File: config.mk
export PLATFORM = ihp-sg13g2
export DESIGN_NAME = branch_predictor
export DESIGN_NICKNAME = d
export VERILOG_FILES = /design/src/rtl/branch_predictor.sv
export SDC_FILE = /design/constraint.sdc
export NUM_CORES = 2
export LEC_CHECK = 0
export ABC_AREA = 1
export ABC_CLOCK_PERIOD_IN_PS = 5900
export BUFFER_PORTS_ARGS = -buffer_cell sg13g2_buf_4
export CELL_PAD_IN_SITES_DETAIL_PLACEMENT = 1
export CELL_PAD_IN_SITES_GLOBAL_PLACEMENT = 1
export CORE_ASPECT_RATIO = 0.9
export CORE_UTILIZATION = 55
export DETAILED_ROUTE_END_ITERATION = 12
export PLACE_DENSITY = 0.84
export SYNTH_ARGS = -nofsm -noshare
export SYNTH_HDL_FRONTEND = slang
export SYNTH_SLANG_ARGS = --single-unit
File: constraint.sdc
create_clock -name clk -period 5.9 [get_ports clk]
set_clock_uncertainty 0.05 [all_clocks]
set_input_delay 1.18 -clock clk [delete_from_list [all_inputs] [get_ports clk]]
set_output_delay 1.18 -clock clk [all_outputs]
set_load 0.05 [all_outputs]
File: src/rtl/branch_predictor.sv
// BTB-style branch predictor: direct-mapped table of tagged targets with saturating counters.
// Optional return-address stack enabled by defining BP_RAS_EN.
module branch_predictor #(
    parameter int unsigned XLEN      = 32,
    parameter int unsigned ENTRIES   = 64,
    parameter int unsigned TAG_BITS  = 10,
    parameter int unsigned CNT_BITS  = 2,
    parameter int unsigned RAS_DEPTH = 8
) (
    input  logic            clk,
    input  logic            reset,
    input  logic [XLEN-1:0] if_pc,
    output logic            predict_taken,
    output logic [XLEN-1:0] predict_target,
    input  logic            ex_update_valid,
    input  logic [XLEN-1:0] ex_pc,
    input  logic            ex_is_branch,
    input  logic            ex_is_jump,
    input  logic            ex_is_call,
    input  logic            ex_is_ret,
    input  logic            ex_taken,
    input  logic [XLEN-1:0] ex_target
);

    localparam int unsigned IDX = $clog2(ENTRIES);
    localparam logic [CNT_BITS-1:0] CNT_WEAK = CNT_BITS'(1) << (CNT_BITS - 1);
    localparam logic [CNT_BITS-1:0] CNT_MAX  = '1;

    typedef enum logic [1:0] {
        T_COND = 2'd0,
        T_JUMP = 2'd1,
        T_RET  = 2'd2
    } br_type_e;

    logic                valid_q [ENTRIES];
    logic [TAG_BITS-1:0] tag_q   [ENTRIES];
    logic [XLEN-1:0]     tgt_q   [ENTRIES];
    br_type_e            type_q  [ENTRIES];
    logic [CNT_BITS-1:0] cnt_q   [ENTRIES];

    logic [IDX-1:0]      rd_idx, wr_idx;
    logic [TAG_BITS-1:0] rd_tag, wr_tag;
    logic                rd_hit, wr_hit, upd_en, alloc;
    br_type_e            wr_type;
    logic [CNT_BITS-1:0] cnt_d;

    assign rd_idx = if_pc[IDX+1:2];
    assign rd_tag = if_pc[IDX+2 +: TAG_BITS];
    assign wr_idx = ex_pc[IDX+1:2];
    assign wr_tag = ex_pc[IDX+2 +: TAG_BITS];

    assign rd_hit = valid_q[rd_idx] && (tag_q[rd_idx] == rd_tag);
    assign wr_hit = valid_q[wr_idx] && (tag_q[wr_idx] == wr_tag);
    assign upd_en = ex_update_valid && (ex_is_branch || ex_is_jump);
    assign alloc  = upd_en && !wr_hit && (ex_is_jump || (ex_is_branch && ex_taken));

    always_comb begin
        wr_type = T_COND;
        if (ex_is_ret) begin
            wr_type = T_RET;
        end else if (ex_is_jump) begin
            wr_type = T_JUMP;
        end
    end

    always_comb begin
        cnt_d = cnt_q[wr_idx];
        if (ex_taken) begin
            if (cnt_q[wr_idx] != CNT_MAX) cnt_d = cnt_q[wr_idx] + CNT_BITS'(1);
        end else begin
            if (cnt_q[wr_idx] != '0) cnt_d = cnt_q[wr_idx] - CNT_BITS'(1);
        end
    end

    always_ff @(posedge clk) begin
        if (reset) begin
            for (int unsigned i = 0; i < ENTRIES; i++) begin
                valid_q[i] <= 1'b0;
                cnt_q[i]   <= CNT_WEAK;
            end
        end else if (upd_en) begin
            if (wr_hit) begin
                if (type_q[wr_idx] == T_COND) begin
                    cnt_q[wr_idx] <= cnt_d;
                    if (ex_taken) tgt_q[wr_idx] <= ex_target;
                end else begin
                    tgt_q[wr_idx] <= ex_target;
                end
            end else if (alloc) begin
                valid_q[wr_idx] <= 1'b1;
                tag_q[wr_idx]   <= wr_tag;
                tgt_q[wr_idx]   <= ex_target;
                type_q[wr_idx]  <= wr_type;
                cnt_q[wr_idx]   <= CNT_WEAK;
            end
        end
    end

`ifdef BP_RAS_EN
    localparam int unsigned RP = $clog2(RAS_DEPTH);
    localparam logic [RP:0] RAS_FULL = (RP+1)'(RAS_DEPTH);

    logic [XLEN-1:0] ras_q [RAS_DEPTH];
    logic [RP-1:0]   ras_ptr_q;
    logic [RP:0]     ras_cnt_q;
    logic [RP-1:0]   ras_top_ptr;
    logic [XLEN-1:0] ras_top, ret_addr;

    // ras_ptr_q is the next free slot; the top lives one below, wrapping circularly.
    assign ras_top_ptr = ras_ptr_q - RP'(1);
    assign ras_top     = ras_q[ras_top_ptr];
    assign ret_addr    = ex_pc + XLEN'(4);

    always_ff @(posedge clk) begin
        if (reset) begin
            ras_ptr_q <= '0;
            ras_cnt_q <= '0;
        end else if (upd_en) begin
            if (ex_is_call && !ex_is_ret) begin
                ras_ptr_q <= ras_ptr_q + RP'(1);
                if (ras_cnt_q != RAS_FULL) ras_cnt_q <= ras_cnt_q + (RP+1)'(1);
            end else if (ex_is_ret && !ex_is_call && ras_cnt_q != '0) begin
                ras_ptr_q <= ras_top_ptr;
                ras_cnt_q <= ras_cnt_q - (RP+1)'(1);
            end
        end
    end

    always_ff @(posedge clk) begin
        if (!reset && upd_en && ex_is_call) begin
            if (ex_is_ret) begin
                ras_q[ras_top_ptr] <= ret_addr;
            end else begin
                ras_q[ras_ptr_q] <= ret_addr;
            end
        end
    end
`endif

    always_comb begin
        predict_taken  = rd_hit && (type_q[rd_idx] != T_COND || cnt_q[rd_idx][CNT_BITS-1]);
        predict_target = '0;
        if (predict_taken) begin
            predict_target = tgt_q[rd_idx];
`ifdef BP_RAS_EN
            if (type_q[rd_idx] == T_RET && ras_cnt_q != '0) predict_target = ras_top;
`endif
        end
    end

    logic unused_bits;
    assign unused_bits = ^{if_pc[1:0], if_pc[XLEN-1:IDX+2+TAG_BITS],
                           ex_pc[1:0], ex_pc[XLEN-1:IDX+2+TAG_BITS], ex_is_call};

endmodule
==> results.md <==
* Outcome: finished with violations
* Violated checks: fanout limit
* Initial antenna violation count at 13
* Crit Path Category: in2out
* Worst Hold Path EP: tgt_q[2][26]
* Total negative slack at 0 ns
* RePlAce Congestion at 0.523
* Area Overhead vs Synth at 9.60%
* Buf/Inv on CP at 12
* Cell family with most CP delay: buffers and inverters
* Final Hold Viols at 0
* Port bufs at around 100
* Number of remaining DRC errors at 0
* Total gr overflow at 0
* Max cap viols at 0
* Clk pin slew, worst setup/hold paths at 0.02 ns
* Root buffer cell: buf_16
* RSZ-0062 raised after global routing: false
* Main flop type after synthesis: dfrbpq_1
* R2R Path Start: tag_q[10][9]
* Area after DPL at 308000 sq um
* CP Cell Sequence: buf_4 > inv_2 > buf_1 > buf_1 > buf_4 > buf_1 > buf_2 > buf_2 > buf_1 > buf_1 > a21oi_1 > a221oi_1 > o21ai_1 > nand3_1 > nand3_1 > and2_1 > nor3_1 > buf_1 > buf_4
* Post-synth top area share at 49.1%
* # hold bufs at CTS at 0
* Max-fanout violation count at 1
* Routed wire length at 802000 um
* Startpoint Class: primary input
* Horiz. Die Dim at ~800 um
* Metal4 Wirelength at about 44000 um
* Total global routing track utilization at 16.6%
* Post-Syn Area at 300000 sq um
* Min Tclk post-route at 5.70 ns
* Die Span Y at about 740 um
* Max Slew Vio Count at 0
* Syn. warnings at 1
* Cell area after layout at 329000 sq um
* Num CTS Buffers at 449
* Worst Path Arrival at 4.47 ns
* Syn Area/Cell at 16.6 sq um
* Clk buf depth at 4
* Full die area at 599000 sq um
* 1st-pass router iterations at 5
* Worst slew margin at between 60% and 70%
* PD cells at 153 nW/um^2
* Initial core utilization at 55.1%
* Critical path capture point type: output pin
* FF-to-FF path depth at 21
* WHS Path Cells at 2
* Pleak at 12700 nW
* Worst skew pair latency at ~0.48 ns
* Share of cells above drive strength 1 at 10.2%
* Most frequent cell after synthesis: nand2_1
* Final nets at 22600
* Avg WL per Cell at 35.6 um
* Top cells by count, synth: nand2_1 (3810), o21ai_1 (3759), dfrbpq_1 (3008)
* CP Max Fanout at 8
* Netlist cell types at 40
* Worst Max-Slew Pin Slew at 0.947 ns
* Final period utilization at 96.7%
* Setup slack, reg-to-reg at 2.50 ns
* Setup WS pre-CTS at 0.153 ns
* H-tree levels at 6
* Metal3 wire len at 365000 um
* Setup bufs post-CTS at 0
* Hold Crit Class: reg2reg
* FF-to-FF End: tgt_q[17][3]
* Min-Delay Startpoint: tgt_q[2][26]
* Final setup viols at 0
* Metal2 wire length at slightly below 400000 um
* Post-synth top area cell: dfrbpq_1
* Largest net degree at the start of global routing at 9
* Cell mode on critical path: buf_1
* I/O pin total at 137
* Initial drt markers at 9982
* Yosys reg bits at 3008
* Vias in the first global route at approximately 140k
* Synth Instances at ~18000
* Max Fclk at about 0.18 GHz
* Row count at 185
* Sink Count at 3008
* Sequential share of the synthesized area at just under 50%
* Max stage delay on crit path at 0.24 ns
* Avg Vias per Cell at roughly 6.3
* Core Region at 544000 sq um
* Fillers at 36700
* Worst VDD drop at 6.51 mV
* Worst setup margin at 0.197 ns
* CP required at 4.67 ns
* CTS tree: built
* Num tapcells at 0
* First-pass GRT wire length at 1160000 um
* Routed Antenna Nets at 0
* Post-cts sizing count at 0
* Post-DP HPWL at just over 600000 um
* Total number of vias at 143000
* Largest cells by area after synthesis: dfrbpq_1 (49%), o21ai_1 (11%), nand2_1 (9.2%)
* Slowest-stage cell, CP: buf_4
-- cells in the final DEF, fill, tap and decap left out, drive strengths merged, types with 274 or more instances in the layout --
| cell type | synthesis | final |
|---|---|---|
| a221oi | 274 | 274 |
| buf | 1788 | 3292 |
| nor2 | 377 | 377 |
| dfrbpq | 3008 | 3008 |
| o21ai | 3759 | 3759 |
| nand2 | 4990 | 4990 |
| tiehi | 1 | 3008 |
| a21oi | 1321 | 1321 |
| nand3 | 835 | 835 |
| inv | 699 | 699 |
-- through the flow --
| stage | total power, mW | utilization [%] | std cells | hold slack (ns) |
|---|---|---|---|---|
| 6_report | 50.3 | 60.4 | 22500 | 0.236 |
| 5_1_grt | 51.2 | 60.4 | 22500 | 0.245 |
| 4_1_cts | 50.0 | 60.4 | 22500 | 0.236 |
| 3_5_place_dp | 32.7 | 56.6 | 22000 | 0.228 |
| 3_3_place_gp | 32.5 | 56.6 | 22000 | 0.225 |
| 2_1_floorplan | 31.7 | - | 21100 | 0.214 |
-- sequential cells by signal, summed over array words and instances, names as in the netlist --
register,count
tgt_q,2048
tag_q,640
type_q,128
cnt_q,128
valid_q,64
-- power by group --
part | internal, mW | switching [mW]
clock network | 11.3 | 6.39
logic | 0.911 | 2.18
registers | 29.0 | 0.487
-- layer usage --
metal | GRT usage (%) | up-vias | part of all wire [%]
Metal3 | 27.6 | 5068 | 45
Metal1 | - | 68700 | -
Metal4 | 1.06 | 162 | 5.5
Metal2 | 38.2 | 68800 | 49
Metal5 | 0.176 | - | 0.43
-- layout make-up --
class | count | area, sq um | share of cell area [%]
clock buffer | 457 | 20700 | 6.30
multi-input combinational | 12500 | 111000 | 33.9
antenna | 2 | 10.9 | 0.00331
inverter | 699 | 3910 | 1.19
tie | 3008 | 21800 | 6.64
timing repair buffer | 2835 | 23600 | 7.18
sequential | 3008 | 147000 | 44.8
-- worst reg2reg max path: stages, from the launching register on --
cell	delay, ns
dfrbpq_1	0.18
inv_1	0.07
o21ai_1	0.10
nor2_1	0.10
nand2_1	0.30
nand2_2	0.08
nand2_2	0.05
nor2_2	0.07
nand2_1	0.06
nand2_1	0.07
nand3_1	0.11
nor2_2	0.07
nand2_1	0.06
nor2_2	0.13
nand3_1	0.13
nand2_2	0.13
buf_8	0.13
buf_1	0.20
nand2_2	0.47
buf_4	0.25
buf_1	0.23
o21ai_1	0.18
-- cell families after synthesis --
| logic type | Yosys count | synth area share [%] |
|---|---|---|
| simple gates | 6757 | 18.8 |
| compound gates | 5643 | 17.8 |
| flops | 3008 | 49.1 |
| buf+inv | 2545 | 13.8 |
| mux | 85 | 0.514 |
| xor+xnor | 14 | 0.0677 |
| other cells | 1 | 0.00242 |
-- worst max-delay path by stage --
stage               depth (start not counted)  slack [ns]                 end     start
global placement                           19        0.18  predict_target[18]  if_pc[2]
global route                               19       0.006   predict_target[8]  if_pc[4]
detailed placement                         21        0.15  predict_target[26]  if_pc[4]
finish                                     19        0.20  predict_target[18]  if_pc[2]
CTS                                        19         0.1  predict_target[18]  if_pc[2]
floorplan                                  15        1.56   predict_target[9]  if_pc[4]
(Power assumes the default switching activity.)
